`src/rtl/iter_multiplier_if.sv`:
```
//------------------------------------------------------------------------------
// Module      : iter_multiplier_if
// Description : Request/response handshake bundle for the iterative multiplier.
//               Carries the flush control, the request channel (valid/ready,
//               op, operands) and the response channel (valid/ready, result).
//   master : drives flush, req_valid, req_op, req_a, req_b, resp_ready
//   slave  : drives req_ready, resp_valid, resp_result
// Revision    : 1.0 - initial release
//------------------------------------------------------------------------------
`default_nettype none

interface iter_multiplier_if #(
  parameter int WIDTH = 32
);
  logic             flush;
  logic             req_valid;
  logic             req_ready;
  logic [1:0]       req_op;
  logic [WIDTH-1:0] req_a;
  logic [WIDTH-1:0] req_b;
  logic             resp_valid;
  logic             resp_ready;
  logic [WIDTH-1:0] resp_result;

  modport master (
    output flush,
    output req_valid,
    output req_op,
    output req_a,
    output req_b,
    output resp_ready,
    input  req_ready,
    input  resp_valid,
    input  resp_result
  );

  modport slave (
    input  flush,
    input  req_valid,
    input  req_op,
    input  req_a,
    input  req_b,
    input  resp_ready,
    output req_ready,
    output resp_valid,
    output resp_result
  );
endinterface

`default_nettype wire

```
`src/rtl/iter_multiplier.sv`:
```
//------------------------------------------------------------------------------
// Module      : iter_multiplier
// Description : Iterative RV32M-style multiplier (MUL/MULH/MULHSU/MULHU).
//               Operands are converted to magnitudes on accept, the magnitude
//               product is built RADIX_BITS multiplier bits per cycle, and the
//               sign is applied to the full double-width product at the end.
//               Zero operands short-circuit straight to the response state.
// Ports       :
//   clk  in  clock, rising edge
//   rst  in  asynchronous active-low reset (0 = reset)
//   bus  slave modport of iter_multiplier_if (flush, req_*, resp_*)
// Revision    : 1.0 - initial release
//------------------------------------------------------------------------------
`default_nettype none

module iter_multiplier #(
  parameter int WIDTH      = 32,
  parameter int RADIX_BITS = 2
) (
  input wire logic          clk,
  input wire logic          rst,
  iter_multiplier_if.slave  bus
);

  localparam int C_NITER = WIDTH / RADIX_BITS;
  localparam int C_CNT_W = (C_NITER > 1) ? $clog2(C_NITER) : 1;
  localparam int C_SH_W  = $clog2(2 * WIDTH);
  localparam logic [C_CNT_W-1:0] C_LAST = C_CNT_W'(C_NITER - 1);

  generate
    if ((WIDTH % RADIX_BITS) != 0) begin : g_bad_radix
      $error("iter_multiplier: RADIX_BITS must divide WIDTH");
    end
  endgenerate

  typedef enum logic [1:0] {
    S_IDLE = 2'd0,
    S_CALC = 2'd1,
    S_DONE = 2'd2
  } state_t;

  state_t               r_state;
  logic [WIDTH-1:0]     r_mcand;
  logic [WIDTH-1:0]     r_mplier;
  logic [2*WIDTH-1:0]   r_acc;
  logic [C_CNT_W-1:0]   r_cnt;
  logic                 r_neg;
  logic [1:0]           r_op;
  logic                 r_resp_valid;
  logic [WIDTH-1:0]     r_resp_result;

  logic                 w_accept;
  logic                 w_zero;
  logic                 w_a_neg;
  logic                 w_b_neg;
  logic [WIDTH-1:0]     w_a_abs;
  logic [WIDTH-1:0]     w_b_abs;
  logic [C_SH_W-1:0]    w_shamt;
  logic [2*WIDTH-1:0]   w_pp;
  logic [2*WIDTH-1:0]   w_acc_next;
  logic [2*WIDTH-1:0]   w_prod;
  logic [WIDTH-1:0]     w_final;

  // rst is folded in so the unit never advertises readiness while held in reset.
  assign bus.req_ready   = rst & (r_state == S_IDLE) & ~bus.flush;
  assign bus.resp_valid  = r_resp_valid;
  assign bus.resp_result = r_resp_result;

  assign w_accept = bus.req_valid & bus.req_ready;
  assign w_zero   = (bus.req_a == '0) | (bus.req_b == '0);

  // rs1 is signed for MULH/MULHSU, rs2 only for MULH.
  assign w_a_neg = ((bus.req_op == 2'b01) | (bus.req_op == 2'b10)) & bus.req_a[WIDTH-1];
  assign w_b_neg = (bus.req_op == 2'b01) & bus.req_b[WIDTH-1];

  // WIDTH-bit negation of the most negative value yields 2^(WIDTH-1), which is
  // exactly the required magnitude when read as unsigned.
  assign w_a_abs = w_a_neg ? -bus.req_a : bus.req_a;
  assign w_b_abs = w_b_neg ? -bus.req_b : bus.req_b;

  // Partial product of one multiplier digit, placed at its digit position.
  assign w_shamt    = C_SH_W'(r_cnt) * C_SH_W'(RADIX_BITS);
  assign w_pp       = ((2*WIDTH)'(r_mcand) * (2*WIDTH)'(r_mplier[RADIX_BITS-1:0])) << w_shamt;
  assign w_acc_next = r_acc + w_pp;

  // Sign is applied once to the complete magnitude product.
  assign w_prod  = r_neg ? -w_acc_next : w_acc_next;
  assign w_final = (r_op == 2'b00) ? w_prod[WIDTH-1:0] : w_prod[2*WIDTH-1:WIDTH];

  always_ff @(posedge clk or negedge rst) begin
    if (!rst) begin
      r_state       <= S_IDLE;
      r_mcand       <= '0;
      r_mplier      <= '0;
      r_acc         <= '0;
      r_cnt         <= '0;
      r_neg         <= 1'b0;
      r_op          <= 2'b00;
      r_resp_valid  <= 1'b0;
      r_resp_result <= '0;
    end else begin
      case (r_state)
        S_IDLE: begin
          if (w_accept) begin
            r_mcand  <= w_a_abs;
            r_mplier <= w_b_abs;
            r_neg    <= w_a_neg ^ w_b_neg;
            r_op     <= bus.req_op;
            r_acc    <= '0;
            r_cnt    <= '0;
            if (w_zero) begin
              r_state       <= S_DONE;
              r_resp_valid  <= 1'b1;
              r_resp_result <= '0;
            end else begin
              r_state <= S_CALC;
            end
          end
        end

        S_CALC: begin
          if (bus.flush) begin
            r_state <= S_IDLE;
          end else begin
            r_acc    <= w_acc_next;
            r_mplier <= r_mplier >> RADIX_BITS;
            r_cnt    <= r_cnt + 1'b1;
            if (r_cnt == C_LAST) begin
              r_state       <= S_DONE;
              r_resp_valid  <= 1'b1;
              r_resp_result <= w_final;
            end
          end
        end

        S_DONE: begin
          // Flush and a completing handshake both retire the result; flush
          // simply wins so the response is never counted as delivered.
          if (bus.flush || bus.resp_ready) begin
            r_state      <= S_IDLE;
            r_resp_valid <= 1'b0;
          end
        end

        default: begin
          r_state      <= S_IDLE;
          r_resp_valid <= 1'b0;
        end
      endcase
    end
  end

  a_valid_only_in_done: assert property (@(posedge clk) disable iff (!rst)
    r_resp_valid == (r_state == S_DONE));

  a_no_ready_when_busy: assert property (@(posedge clk) disable iff (!rst)
    (r_state != S_IDLE) |-> !bus.req_ready);

endmodule

`default_nettype wire

```
`src/flat_wrapper.sv`:
```
// flat-port wrapper written by rule: the top's interface ports become plain ports
module iter_multiplier_flat 
#(
  parameter int WIDTH      = 32,
  parameter int RADIX_BITS = 2
)
  (clk, rst, bus_flush, bus_req_valid, bus_req_op, bus_req_a, bus_req_b, bus_resp_ready, bus_req_ready, bus_resp_valid, bus_resp_result);
  iter_multiplier_if #(.WIDTH(WIDTH)) bus_i ();
  input wire logic clk;
  input wire logic rst;
  input wire logic [$bits(bus_i.flush)-1:0] bus_flush;
  input wire logic [$bits(bus_i.req_valid)-1:0] bus_req_valid;
  input wire logic [$bits(bus_i.req_op)-1:0] bus_req_op;
  input wire logic [$bits(bus_i.req_a)-1:0] bus_req_a;
  input wire logic [$bits(bus_i.req_b)-1:0] bus_req_b;
  input wire logic [$bits(bus_i.resp_ready)-1:0] bus_resp_ready;
  output wire logic [$bits(bus_i.req_ready)-1:0] bus_req_ready;
  output wire logic [$bits(bus_i.resp_valid)-1:0] bus_resp_valid;
  output wire logic [$bits(bus_i.resp_result)-1:0] bus_resp_result;
  assign bus_i.flush = bus_flush;
  assign bus_i.req_valid = bus_req_valid;
  assign bus_i.req_op = bus_req_op;
  assign bus_i.req_a = bus_req_a;
  assign bus_i.req_b = bus_req_b;
  assign bus_i.resp_ready = bus_resp_ready;
  assign bus_req_ready = bus_i.req_ready;
  assign bus_resp_valid = bus_i.resp_valid;
  assign bus_resp_result = bus_i.resp_result;
  iter_multiplier #(.WIDTH(WIDTH), .RADIX_BITS(RADIX_BITS)) u_core (.clk(clk), .rst(rst), .bus(bus_i));
endmodule
```
`config.mk`:
```
export PLATFORM = asap7
export DESIGN_NAME = iter_multiplier_flat
export DESIGN_NICKNAME = d
export VERILOG_FILES = /design/src/rtl/iter_multiplier_if.sv /design/src/rtl/iter_multiplier.sv /design/src/flat_wrapper.sv
export SDC_FILE = /design/constraint.sdc
export NUM_CORES = 1
export LEC_CHECK = 0
export BUFFER_PORTS_ARGS = -buffer_cell BUFx2_ASAP7_75t_R
export CORE_ASPECT_RATIO = 1.2
export CORE_UTILIZATION = 60
export CORNER = BC
export DETAILED_ROUTE_END_ITERATION = 10
export PLACE_DENSITY = 0.88
export SYNTH_ARGS = -nofsm -noshare
export SYNTH_HDL_FRONTEND = slang
export SYNTH_SLANG_ARGS = --single-unit
```
`constraint.sdc`:
```
# times in ps, capacitances in fF
create_clock -name clk -period 990 [get_ports clk]
set_input_delay 99 -clock clk [delete_from_list [all_inputs] [get_ports clk]]
set_output_delay 99 -clock clk [all_outputs]
set_load 5 [all_outputs]
```
; Yosys cells after proc, flatten, opt, wreduce, memory -nomap -nowiden
; Index checks and enable logic that the tools add are counted.
[totals]
ff_bits = 170
output_inout_bits = 34
wordCells = 77
[op_classes]
addsub = 5
n_mul = 1
eq_ne = 11
shift = 1
n_mux = 30
bitwise_logic = 9
n_reduce_logical = 11
[ops]
columns = operator, count
row1 = 32-bit two-way mux, 9
row2 = 64-bit two-way mux, 3
row3 = 32-bit case mux with 2 select lines, 2
row4 = 64-bit case mux with 2 select lines, 1
row5 = 64-bit adder, 1
row6 = 32-bit zero test, 2
row7 = 32-bit negator, 2
row8 = 64-bit negator, 1
row9 = 34-bit by 5-bit << shifter with 64-bit output, 1
row10 = 32-bit by 2-bit multiplier with 34-bit output, 1
row11 = 2-bit two-way mux, 5
row12 = 5-bit AND reduction, 2
row13 = 4-bit two-way mux, 2
row14 = 2-bit by 1-bit != test with 1-bit output (second input constant), 4
row15 = 4-bit case mux with 2 select lines, 1
row16 = 2-bit case mux with 3 select lines, 1
row17 = 3-bit AND reduction, 2
row18 = 1-bit AND, 5
row19 = 1-bit two-way mux, 5
row20 = 4-bit by 1-bit adder with 4-bit output (second input constant), 1
row21 = 2-bit by 1-bit equality test with 1-bit output (second input constant), 2
row22 = 2-bit equality test (second input constant), 2
row23 = 4-bit equality test (second input constant), 1
row24 = 2-bit zero test, 2
row25 = other kinds (9), 10

; Logic depth before layout (Yosys ltp)
; Gate-level depths: netlist of run 1.
[depth]
ltp_word = 9
mapped_depth = 31
ltp_nobuf = 26

; Worst setup path after synthesis of run 1
; OpenSTA, ideal clock, no wires.
[synth_path]
path_kind = register to register
from = register u_core.r_mplier[1]
to = register u_core.r_resp_result[23] (netlist: u_core.bus.resp_result[23])
setup_time_ps = 5.9
t_arrival_ps = 796.9
required_ps = 984.1
path_slack_ps = 187.2
stages_incl_launch_ff = 32
n_path_buf = 7
period_less_slack_ps = 802.8
path_cell_list = DFFASRHQNx1 -> BUFx2 -> BUFx2 -> BUFx2 -> BUFx2 -> NOR2x1 -> FAx1 -> AO21x1 -> AO21x1 -> OA211x2 -> AO21x1 -> BUFx6f -> AO221x2 -> BUFx6f -> AO211x2 -> AND4x1 -> OR4x1 -> AO32x1 -> BUFx2 -> OA211x2 -> OA211x2 -> AND2x2 -> OA211x2 -> AO21x1 -> XNOR2x2 -> AND5x1 -> AND5x2 -> AND4x2 -> AND4x1 -> NOR2x1 -> XNOR2x1 -> AO222x2
[synth_between]
elab_chain_cells = 9
[synth_rtl]
columns = element, line
row1 = start: declaration, iter_multiplier.sv:44  ; logic [WIDTH-1:0] r_mplier;
row2 = start signal: assignment, iter_multiplier.sv:106  ; r_mplier <= w_b_abs;
row3 = start signal: assignment, iter_multiplier.sv:126  ; r_mplier <= r_mplier >> RADIX_BITS;
row4 = 32-bit by 2-bit multiplier with 34-bit output *, iter_multiplier.sv:83  ; assign w_pp = ((2*WIDTH)'(r_mcand) * (2*WIDTH)'(r_mplier[RADIX_BITS-1:0])) << w_shamt;
row5 = 34-bit by 5-bit << shifter with 64-bit output *, iter_multiplier.sv:83
row6 = 64-bit adder *, iter_multiplier.sv:84  ; assign w_acc_next = r_acc + w_pp;
row7 = 64-bit negator, iter_multiplier.sv:87  ; assign w_prod = r_neg ? -w_acc_next : w_acc_next;
row8 = 64-bit two-way mux *, iter_multiplier.sv:87
row9 = 32-bit two-way mux *, iter_multiplier.sv:88  ; assign w_final = (r_op == 2'b00) ? w_prod[WIDTH-1:0] : w_prod[2*WIDTH-1:WIDTH];
row10 = 32-bit two-way mux *, iter_multiplier.sv:128  ; if (r_cnt == C_LAST) begin
row11 = 32-bit two-way mux *, iter_multiplier.sv:122  ; if (bus.flush) begin
row12 = 32-bit case mux with 2 select lines *, iter_multiplier.sv:102  ; case (r_state)
row13 = end signal: assignment, iter_multiplier.sv:131  ; r_resp_result <= w_final;
row14 = end: declaration, iter_multiplier.sv:50  ; logic [WIDTH-1:0] r_resp_result;
; Mark *: on every way between the ends. The rest lies on a longest branch, timed or not. The select of a mux whose other input is x is not followed.
; A chain may end at the register's enable or synchronous reset.

; Final worst setup path of run 1
[layout_path]
from = register u_core.r_mplier[0]
to = register u_core.r_resp_result[25] (netlist: u_core.bus.resp_result[25])
; The elaborated chain is that of the path after synthesis.

==> reports/results.tsv, run 1 <==
stage	metric	value	unit
floorplan	die_w	24.9	microns
critical_path	slowest_stage	AOI211x1	
power_and_ir_drop	p_sw	2600	uW
cts	clock_latency	67	ps
sta	worstMarginPinSlew	255	ps
cts	cts_sinks	170	
power_and_ir_drop	seq_power_share	10.6	%
sta	finalSetupViolCount	0	
sta	clock_skew	6.67	ps
synth	synth_ff_type	DFFASRHQNx1	
cts	postCtsResizedCells	0	
global_routing	grt_overflow	0	
synth	ys_seq_area_share	17.0	%
placement	dp_hpwl	7.76	mm
cts	cts_root_buffer	BUFx8	
placement	gp_congestion	0.679	
sta	fin_setup_tns	0	ps
cts	cts.htree.levels	4	
cts	numCtsBuffers	17	
critical_path	critPathMaxStageDelay	49	ps
floorplan	fp.dieArea	737	sq um
synth	synth_top_area_share	17.0	%
global_routing	grt_pass1_vias	27463	
floorplan	num_rows	101	
power_and_ir_drop	p_per_area	12600	mW/mm^2
cts	clockBufferDepth	2	
worst_hold_path	whs_path_depth	1	
worst_hold_path	hold_class	reg2reg	
routing	dr.pass1.iters	5	
synth	synth_cells	3120	
sta	slew_viol_final	0	
cts	cts_setup_buffers	0	
synth	post-synth-top-count-cell	AO21x1	
synth	synthDistinctLibCells	54	
synth	syn_avg_cell_area	0.122	sq um
critical_path	r2r_cells	25	
cts	cts_hold_repair.buffers	0	
synth	synthTopCellsByCount	AO21x1 (321), OR3x1 (194), BUFx2 (179), XNOR2x2 (179), NAND2x1 (176)	
power_and_ir_drop	p_comb_share	83.2	%
global_routing	grt_max_degree	115	
sta	post-route-period-util	88.4	%
sta	hold_viol	0	
critical_path	end_kind	flip-flop	
cts	cts_tree	done	
synth	syn_area	379	sq um
critical_path	arrival	923	ps
critical_path	critPathKind	reg2reg	
sta	min_period	875	ps
power_and_ir_drop	leakage	0.255	uW
routing	viasPerCell	9.30	
synth	yosysTopAreaCell	DFFASRHQNx1	
routing	drt-initial-drc-count	940	
cells_and_area	final_area	396	sq um
floorplan	die_h	29.5	microns
synth	synth_area_leaders	DFFASRHQNx1 (17%), XNOR2x2 (7.6%), AO21x1 (7.4%)	
synth	ys_warn_count	1	
floorplan	core	624	sq um
cells_and_area	layout-drive-gt1-share	33.4	%
cells_and_area	n_fill_cell	3226	
synth	synthArstFlopShare	100	%
outcome	status	completed	
placement	portBuffers	104	
routing	wl_per_cell	2.84	microns
routing	vias	32084	
cells_and_area	fin_nets	3309	
routing	wl	9.80	mm
global_routing	grt_util_all_layers	15.6	%
power_and_ir_drop	swShare	52.0	%
run	drv_cap	0	
floorplan	pin_count	105	
global_routing	grt_pass1_wl	14.6	mm
routing	ant_nets	0	
power_and_ir_drop	vdd_drop_max	0.00521	V
cells_and_area	n_antenna_cell	0	
floorplan	start_util	60.7	%
critical_path	cp-start-kind	flip-flop	
critical_path	cp_max_fo	88	
sta	rsz0062_at_grt	false	
cts	clk_pin_slew	12	ps
sta	max-slew-margin-rel	20.3	%
cells_and_area	area_growth	4.54	%
routing	drc	0	
power_and_ir_drop	pwr-share-clk	6.2	%
placement	place_area	387	sq um
synth	synth-seq-cells	170	
sta	fmax	1140	MHz
critical_path	required	1038	ps
power_and_ir_drop	power.internal	2400	uW
==> flip-flops by register name (all words and copies together) (netlist names) <==
| signal | count |
|---|---|
| u_core.r_mcand | 32 |
| u_core.r_neg | 1 |
| u_core.r_acc | 64 |
| u_core.r_state | 2 |
| u_core.r_op | 2 |
| u_core.r_cnt | 4 |
| u_core.bus.resp_result | 32 |
| u_core.r_mplier | 32 |
| u_core.bus.resp_valid | 1 |
==> final cells by class <==
class / count / area (sq um) / share of cell area (%)
Inverter: 175 / 7.67 / 1.94
Tap cell: 202 / 5.89 / 1.49
Multi-Input combinational cell: 2580 / 292 / 73.7
Timing Repair Buffer: 122 / 9.54 / 2.41
Clock buffer: 18 / 5.48 / 1.38
Clock inverter: 14 / 3.66 / 0.923
Sequential cell: 170 / 64.4 / 16.3
Tie cell: 170 / 7.44 / 1.88
==> critical path: cells and delay by family (launching register included) <==
| family | cells | cell delay (ps) |
|---|---|---|
| simple gates | 8 | 230 |
| fa+ha+maj | 1 | 46 |
| xor+xnor | 1 | 29 |
| buf+inv | 1 | 29 |
| flops | 1 | 47 |
| compound gates | 14 | 404 |
==> routing by layer <==
metal / GRT usage [%] / vias to the layer above / wire length (microns) / part of all wire (%)
M7: 0.492 / - / 36 / 0.37
M6: 0.0253 / 10 / 12 / 0.12
M5: 4.92 / 16 / 455 / 4.6
M4: 3.77 / 281 / 1340 / 14
M3: 33.3 / 2842 / 4980 / 51
M2: 33.6 / 17294 / 2970 / 30
M1: - / 11641 / - / -
==> cells by family (layout without fill, tap and decap cells) <==
group,after synthesis,count (layout),synth area share [%]
flops,170,170,17.0
xor+xnor,244,244,10.3
other cells,1,170,0.0115
compound gates,1100,1100,35.6
fa+ha+maj,39,39,1.39
simple gates,1197,1197,29.8
buf+inv,369,329,5.93
==> power groups by stage <==
stage | clock network [uW] | registers [uW] | logic, uW
finish | 310 | 531 | 4170
CTS | 313 | 527 | 4100
floorplan | 0 | 443 | 3740
global route | 321 | 537 | 4270
global placement | 0 | 529 | 4060
detailed placement | 0 | 530 | 4090
==> cell usage in the layout (no fill, tap or decap), types with 81 or more instances in the layout <==
master       count
BUFx2          103
DFFASRHQNx1    170
OA21x2         160
NOR2x1         137
AO21x1         321
XNOR2x2        179
AND2x2         172
OA211x2         88
INVx1          174
AOI21x1         81
AND3x1         157
OAI21x1        128
AND4x1          98
NAND2x1        176
OR3x1          193
TIEHIx1        170
OR2x2           94
==> through the flow <==
| stage | utilization, % | instances | setup slack, ps | hold slack [ps] | power (uW) |
|---|---|---|---|---|---|
| 2_1_floorplan | - | 3289 | 187 | 36.9 | 4180 |
| 3_3_place_gp | 62.0 | 3419 | 173 | 37.9 | 4590 |
| 3_5_place_dp | 62.0 | 3419 | 164 | 38.2 | 4620 |
| 4_1_cts | 63.5 | 3451 | 161 | 36.5 | 4940 |
| 5_1_grt | 63.5 | 3451 | 116 | 38.6 | 5130 |
| 6_report | 63.5 | 3451 | 115 | 38.2 | 5010 |
==> final timing paths <==
path                                            start                    endpoint  slack (ps)
setup / recovery                   u_core.r_mplier[0]  u_core.bus.resp_result[25]         115
hold / removal             u_core.bus.resp_result[13]  u_core.bus.resp_result[13]          38
setup reg to reg                   u_core.r_mplier[0]  u_core.bus.resp_result[25]         115
hold reg to reg            u_core.bus.resp_result[13]  u_core.bus.resp_result[13]          38
max in group asynchronous                         rst            u_core.r_acc[24]         820
min in group asynchronous                         rst   u_core.bus.resp_result[1]          39
(Power assumes the default switching activity.)
==> run 2, diff against run 1 <==
--- a/config.mk
+++ b/config.mk
@@ -10,7 +10,7 @@
 export CORE_UTILIZATION = 60
 export CORNER = BC
 export DETAILED_ROUTE_END_ITERATION = 10
-export PLACE_DENSITY = 0.88
+export PLACE_DENSITY_LB_ADDON = 0.15
 export SYNTH_ARGS = -nofsm -noshare
 export SYNTH_HDL_FRONTEND = slang
 export SYNTH_SLANG_ARGS = --single-unit
==> reports/results.tsv, run 2 (synthesis gave the netlist of run 1 again) <==
stage	metric	value	unit
outcome	status	completed	
routing	viasPerCell	9.26	
sta	rsz0062_at_grt	false	
critical_path	required	1050	ps
floorplan	fp.dieArea	737	sq um
floorplan	core	624	sq um
cts	postCtsResizedCells	0	
floorplan	num_rows	101	
power_and_ir_drop	vdd_drop_max	0.00376	V
power_and_ir_drop	swShare	52.0	%
routing	wl_per_cell	3.00	microns
cells_and_area	final_area	396	sq um
power_and_ir_drop	p_comb_share	82.9	%
cells_and_area	layout-drive-gt1-share	33.5	%
cells_and_area	largest_register_ffs	64	
critical_path	r2r_slack	132	ps
floorplan	pin_count	105	
sta	max-slew-margin-rel	30.0	%
cts	cts_setup_buffers	0	
cts	cts_sinks	170	
sta	post-route-period-util	86.7	%
critical_path	end_kind	flip-flop	
placement	portBuffers	104	
sta	worstMarginPinSlew	224	ps
cells_and_area	registers.top_by_ff_count	u_core.r_acc	
sta	worst_hold_slack	31.7	ps
run	drv_cap	0	
routing	wl_m4	1.11	mm
routing	vias	32009	
routing	drt-initial-drc-count	927	
global_routing	grt_pass1_vias	28044	
floorplan	start_util	60.7	%
routing	drc	0	
routing	wl_m3	5.32	mm
power_and_ir_drop	leakage	0.255	uW
cts	cts.htree.levels	4	
global_routing	grt_max_degree	67	
power_and_ir_drop	seq_power_share	10.8	%
critical_path	cp_max_fo	54	
critical_path	cp-start-kind	flip-flop	
sta	finalSetupViolCount	0	
cts	clock_latency	67	ps
cells_and_area	n_antenna_cell	0	
floorplan	die_w	24.9	microns
cts	cts_root_buffer	BUFx8	
placement	dp_hpwl	8.37	mm
global_routing	grt_overflow	0	
floorplan	die_h	29.5	microns
critical_path	critPathKind	reg2reg	
cells_and_area	area_growth	4.49	%
placement	place_area	388	sq um
power_and_ir_drop	power.internal	2400	uW
sta	slew_viol_final	0	
placement	gp_congestion	0.655	
global_routing	grt_pass1_wl	15.4	mm
cts	clockBufferDepth	2	
routing	ant_nets	0	
sta	fmax	1170	MHz
sta	hold_viol	0	
routing	dr.pass1.iters	4	
power_and_ir_drop	p_per_area	12600	mW/mm^2
cells_and_area	mostFrequentLayoutCell	AO21x1	
global_routing	grt_util_all_layers	16.6	%
sta	clock_skew	6.26	ps
worst_hold_path	hold_class	in2async	
cts	cts_hold_repair.buffers	0	
cts	numCtsBuffers	17	
sta	min_period	858	ps
power_and_ir_drop	pwr-share-clk	6.2	%
cells_and_area	fin_nets	3314	
cells_and_area	mostFrequentLayoutCells	AO21x1 (321), OR3x1 (193), XNOR2x2 (179), NAND2x1 (176), INVx1 (174)	
sta	fin_setup_tns	0	ps
cts	clk_pin_slew	13	ps
routing	wl_m2	3.30	mm
critical_path	arrival	918	ps
routing	wl	10.4	mm
cts	cts_tree	done	
power_and_ir_drop	p_sw	2600	uW
## run 2: changes by cell type in the layout (fill, tap and decap cells not counted), sizes merged
cell     previous run  this run
BUF               140       145
CKINVDC            10         8
INV               179       180
## run 2: area by class of cell
type	instances	area, sq um
well taps	202	5.89
inverters	175	7.67
tie cells	170	7.44
repair buffers	127	9.90
clock buffers	18	5.54
fillers	3408	228
clock inverters	13	3.06
multi-input cells	2580	292
flip-flops and latches	170	64.4
## run 2: power by group through the flow
stage                     Clock [uW]  Combinational (uW)  Sequential, uW
after global placement             0                4030             541
after global routing             322                4250             550
after CTS                        314                4080             539
final                            311                4140             542
after floorplan                    0                3740             443
after detailed placement           0                4080             543
## run 2: per-stage QoR
step | std cells | total power, uW | setup WS (ps) | utilization [%]
after floorplan | 3289 | 4180 | 187 | -
after global placement | 3424 | 4570 | 168 | 62.1
after detailed placement | 3424 | 4620 | 157 | 62.1
after CTS | 3455 | 4930 | 149 | 63.4
after global routing | 3455 | 5120 | 124 | 63.4
final | 3455 | 5000 | 132 | 63.4
## run 2: path summary, 6_finish.rpt
path	from	to	cells after the start
worst min-delay path	rst	u_core.r_acc[7]	1
min in group clk	u_core.bus.resp_result[7]	u_core.bus.resp_result[7]	1
worst max-delay path	u_core.r_mplier[0]	u_core.bus.resp_result[23]	25
worst max register to register	u_core.r_mplier[0]	u_core.bus.resp_result[23]	25
max in group asynchronous	rst	u_core.r_acc[27]	2
worst min register to register	u_core.bus.resp_result[7]	u_core.bus.resp_result[7]	1
## run 2: critical path: stages (launching register included)
cell         delay, ps
DFFASRHQNx1         52
BUFx6f              27
NOR2x1              26
FAx1                43
AO21x1              22
AO21x1              14
OA211x2             23
AO21x1              34
AO221x2             47
AOI211x1            51
OA21x2              34
OR4x1               29
AO32x1              41
OA211x2             31
OA211x2             33
AND2x2              21
OA211x2             27
AO21x1              21
XNOR2x2             29
AND5x1              35
AND5x2              33
AND4x2              37
AND4x1              26
NOR2x1              11
XNOR2x1             22
AO222x2             31
## run 2: metal layers
layer / vias up / part of all wire, % / global-route usage (%)
M7: - / 0 / 0.0833
M6: 0 / 0.039 / 0.00843
M5: 4 / 6.1 / 6.94
M4: 302 / 11 / 3.33
M3: 2485 / 51 / 35.6
M2: 17568 / 32 / 34.8
M1: 11650 / - / -
==> run 3, diff against run 2 <==
--- a/config.mk
+++ b/config.mk
@@ -7,7 +7,7 @@
 export LEC_CHECK = 0
 export BUFFER_PORTS_ARGS = -buffer_cell BUFx2_ASAP7_75t_R
 export CORE_ASPECT_RATIO = 1.2
-export CORE_UTILIZATION = 60
+export CORE_UTILIZATION = 64
 export CORNER = BC
 export DETAILED_ROUTE_END_ITERATION = 10
 export PLACE_DENSITY_LB_ADDON = 0.15
==> reports/results.tsv, run 3 (synthesis gave the netlist of run 1 again) <==
stage	metric	value	unit
cells_and_area	n_antenna_cell	0	
sta	finalSetupViolCount	0	
cells_and_area	n_fill_cell	3249	
critical_path	cp-start-kind	flip-flop	
routing	wl_m3	5.45	mm
sta	worst_hold_slack	38.6	ps
cells_and_area	mostFrequentLayoutCell	AO21x1	
sta	hold_viol	0	
power_and_ir_drop	p_per_area	12600	mW/mm^2
placement	pre_cts_ws	164	ps
critical_path	cp_max_fo	16	
sta	slew_viol_final	0	
critical_path	startpoint	u_core.r_mplier[0]	
cts	postCtsResizedCells	0	
cts	cts_sinks	170	
critical_path	r2r-start	u_core.r_mplier[0]	
outcome	status	completed	
routing	wl	10.4	mm
sta	setup_slack	135	ps
critical_path	critPathKind	reg2reg	
cells_and_area	area_growth	4.48	%
sta	fmax	1170	MHz
cts	clockBufferDepth	2	
placement	place_area	387	sq um
routing	wl_m4	1.18	mm
routing	vias	32291	
sta	clock_skew	18.8	ps
critical_path	arrival	914	ps
critical_path	required	1049	ps
cts	cts_setup_buffers	0	
sta	worstMarginPinSlew	225	ps
sta	rsz0062_at_grt	false	
floorplan	num_rows	98	
routing	dr.pass1.iters	5	
cts	clk_pin_slew	13	ps
routing	viasPerCell	9.37	
floorplan	pin_count	105	
run	drv_cap	0	
floorplan	core	586	sq um
cts	cts_tree	done	
sta	min_period	855	ps
cells_and_area	layout-drive-gt1-share	33.4	%
routing	wl_per_cell	3.00	microns
placement	portBuffers	104	
floorplan	fp.dieArea	694	sq um
routing	drc	0	
cts	cts_hold_repair.buffers	0	
sta	max-slew-margin-rel	29.7	%
cells_and_area	mostFrequentLayoutCells	AO21x1 (321), OR3x1 (193), XNOR2x2 (179), NAND2x1 (176), INVx1 (174)	
routing	wl_m2	3.16	mm
floorplan	die_h	28.7	microns
power_and_ir_drop	leakage	0.255	uW
global_routing	grt_overflow	0	
global_routing	grt_pass1_vias	28211	
cells_and_area	registers.top_by_ff_count	u_core.r_acc	
floorplan	die_w	24.2	microns
cells_and_area	largest_register_ffs	64	
worst_hold_path	hp-start	u_core.bus.resp_result[16]	
placement	dp_hpwl	8.30	mm
global_routing	grt_max_degree	97	
placement	gp_congestion	0.692	
sta	fin_setup_tns	0	ps
cells_and_area	final_area	396	sq um
floorplan	start_util	64.7	%
critical_path	end_kind	flip-flop	
sta	post-route-period-util	86.4	%
cts	numCtsBuffers	17	
cts	cts_root_buffer	BUFx8	
power_and_ir_drop	vdd_drop_max	0.00385	V
cts	cts.htree.levels	4	
cells_and_area	fin_nets	3311	
global_routing	grt_util_all_layers	17.5	%
routing	ant_nets	0	
worst_hold_path	hold_class	reg2reg	
global_routing	grt_pass1_wl	15.4	mm
cts	clock_latency	74	ps
routing	drt-initial-drc-count	981	
run 3: worst max-delay path, cell delays in order, from the launching register on:
cell and delay, ps:
DFFASRHQNx1 75, OR2x6 35, OR3x1 16, INVx1 8, FAx1 38, AO21x1 23
AO21x1 13, OA211x2 23, AO21x1 34, AO221x2 45, AOI211x1 50, OA21x2 35
OR4x1 29, AO32x1 41, OA211x2 31, OA211x2 32, AND2x2 21, OA211x2 28
AO21x1 20, XNOR2x2 29, AND5x1 35, AND5x2 33, AND4x2 37, AND4x1 26
NOR2x1 11, XNOR2x1 22, AO222x2 31
run 3: metrics by stage:
| step | total power, uW | std cells | util (%) |
|---|---|---|---|
| floorplan | 4180 | 3289 | - |
| global placement | 4560 | 3415 | 66.1 |
| detailed placement | 4600 | 3415 | 66.1 |
| CTS | 4930 | 3447 | 67.6 |
| global route | 5110 | 3447 | 67.6 |
| finish | 4990 | 3447 | 67.6 |
run 3: layer usage:
| metal | vias to the layer above | global-route usage, % | share of wire [%] |
|---|---|---|---|
| M7 | - | 0.440 | 0.33 |
| M6 | 10 | 0.0447 | 0.077 |
| M5 | 14 | 6.13 | 5.1 |
| M4 | 347 | 3.08 | 11 |
| M3 | 2792 | 38.5 | 53 |
| M2 | 17483 | 36.8 | 30 |
| M1 | 11645 | - | - |
run 3: path summary, 6_finish.rpt:
| kind | to | slack (ps) | depth (start not counted) |
|---|---|---|---|
| worst max-delay path | u_core.bus.resp_result[23] | 135 | 26 |
| worst min-delay path | u_core.bus.resp_result[16] | 39 | 1 |
| worst max register to register | u_core.bus.resp_result[23] | 135 | 26 |
| worst min register to register | u_core.bus.resp_result[16] | 39 | 1 |
| max in group asynchronous | u_core.r_mcand[20] | 841 | 2 |
| min in group asynchronous | u_core.bus.resp_result[1] | 39 | 1 |
run 3: layout make-up:
type	count	area (sq um)	area share [%]
multi-input combinational	2580	292	73.8
tap	196	5.72	1.44
clock buffer	18	5.54	1.40
tie	170	7.44	1.88
timing repair buffer	124	9.59	2.42
sequential	170	64.4	16.3
clock inverter	14	3.48	0.880
inverter	175	7.67	1.94
run 3: where the power goes:
part           switching, uW  internal [uW]
combinational           2270           1860
sequential               178            363
clock                    143            177
total                   2590           2400
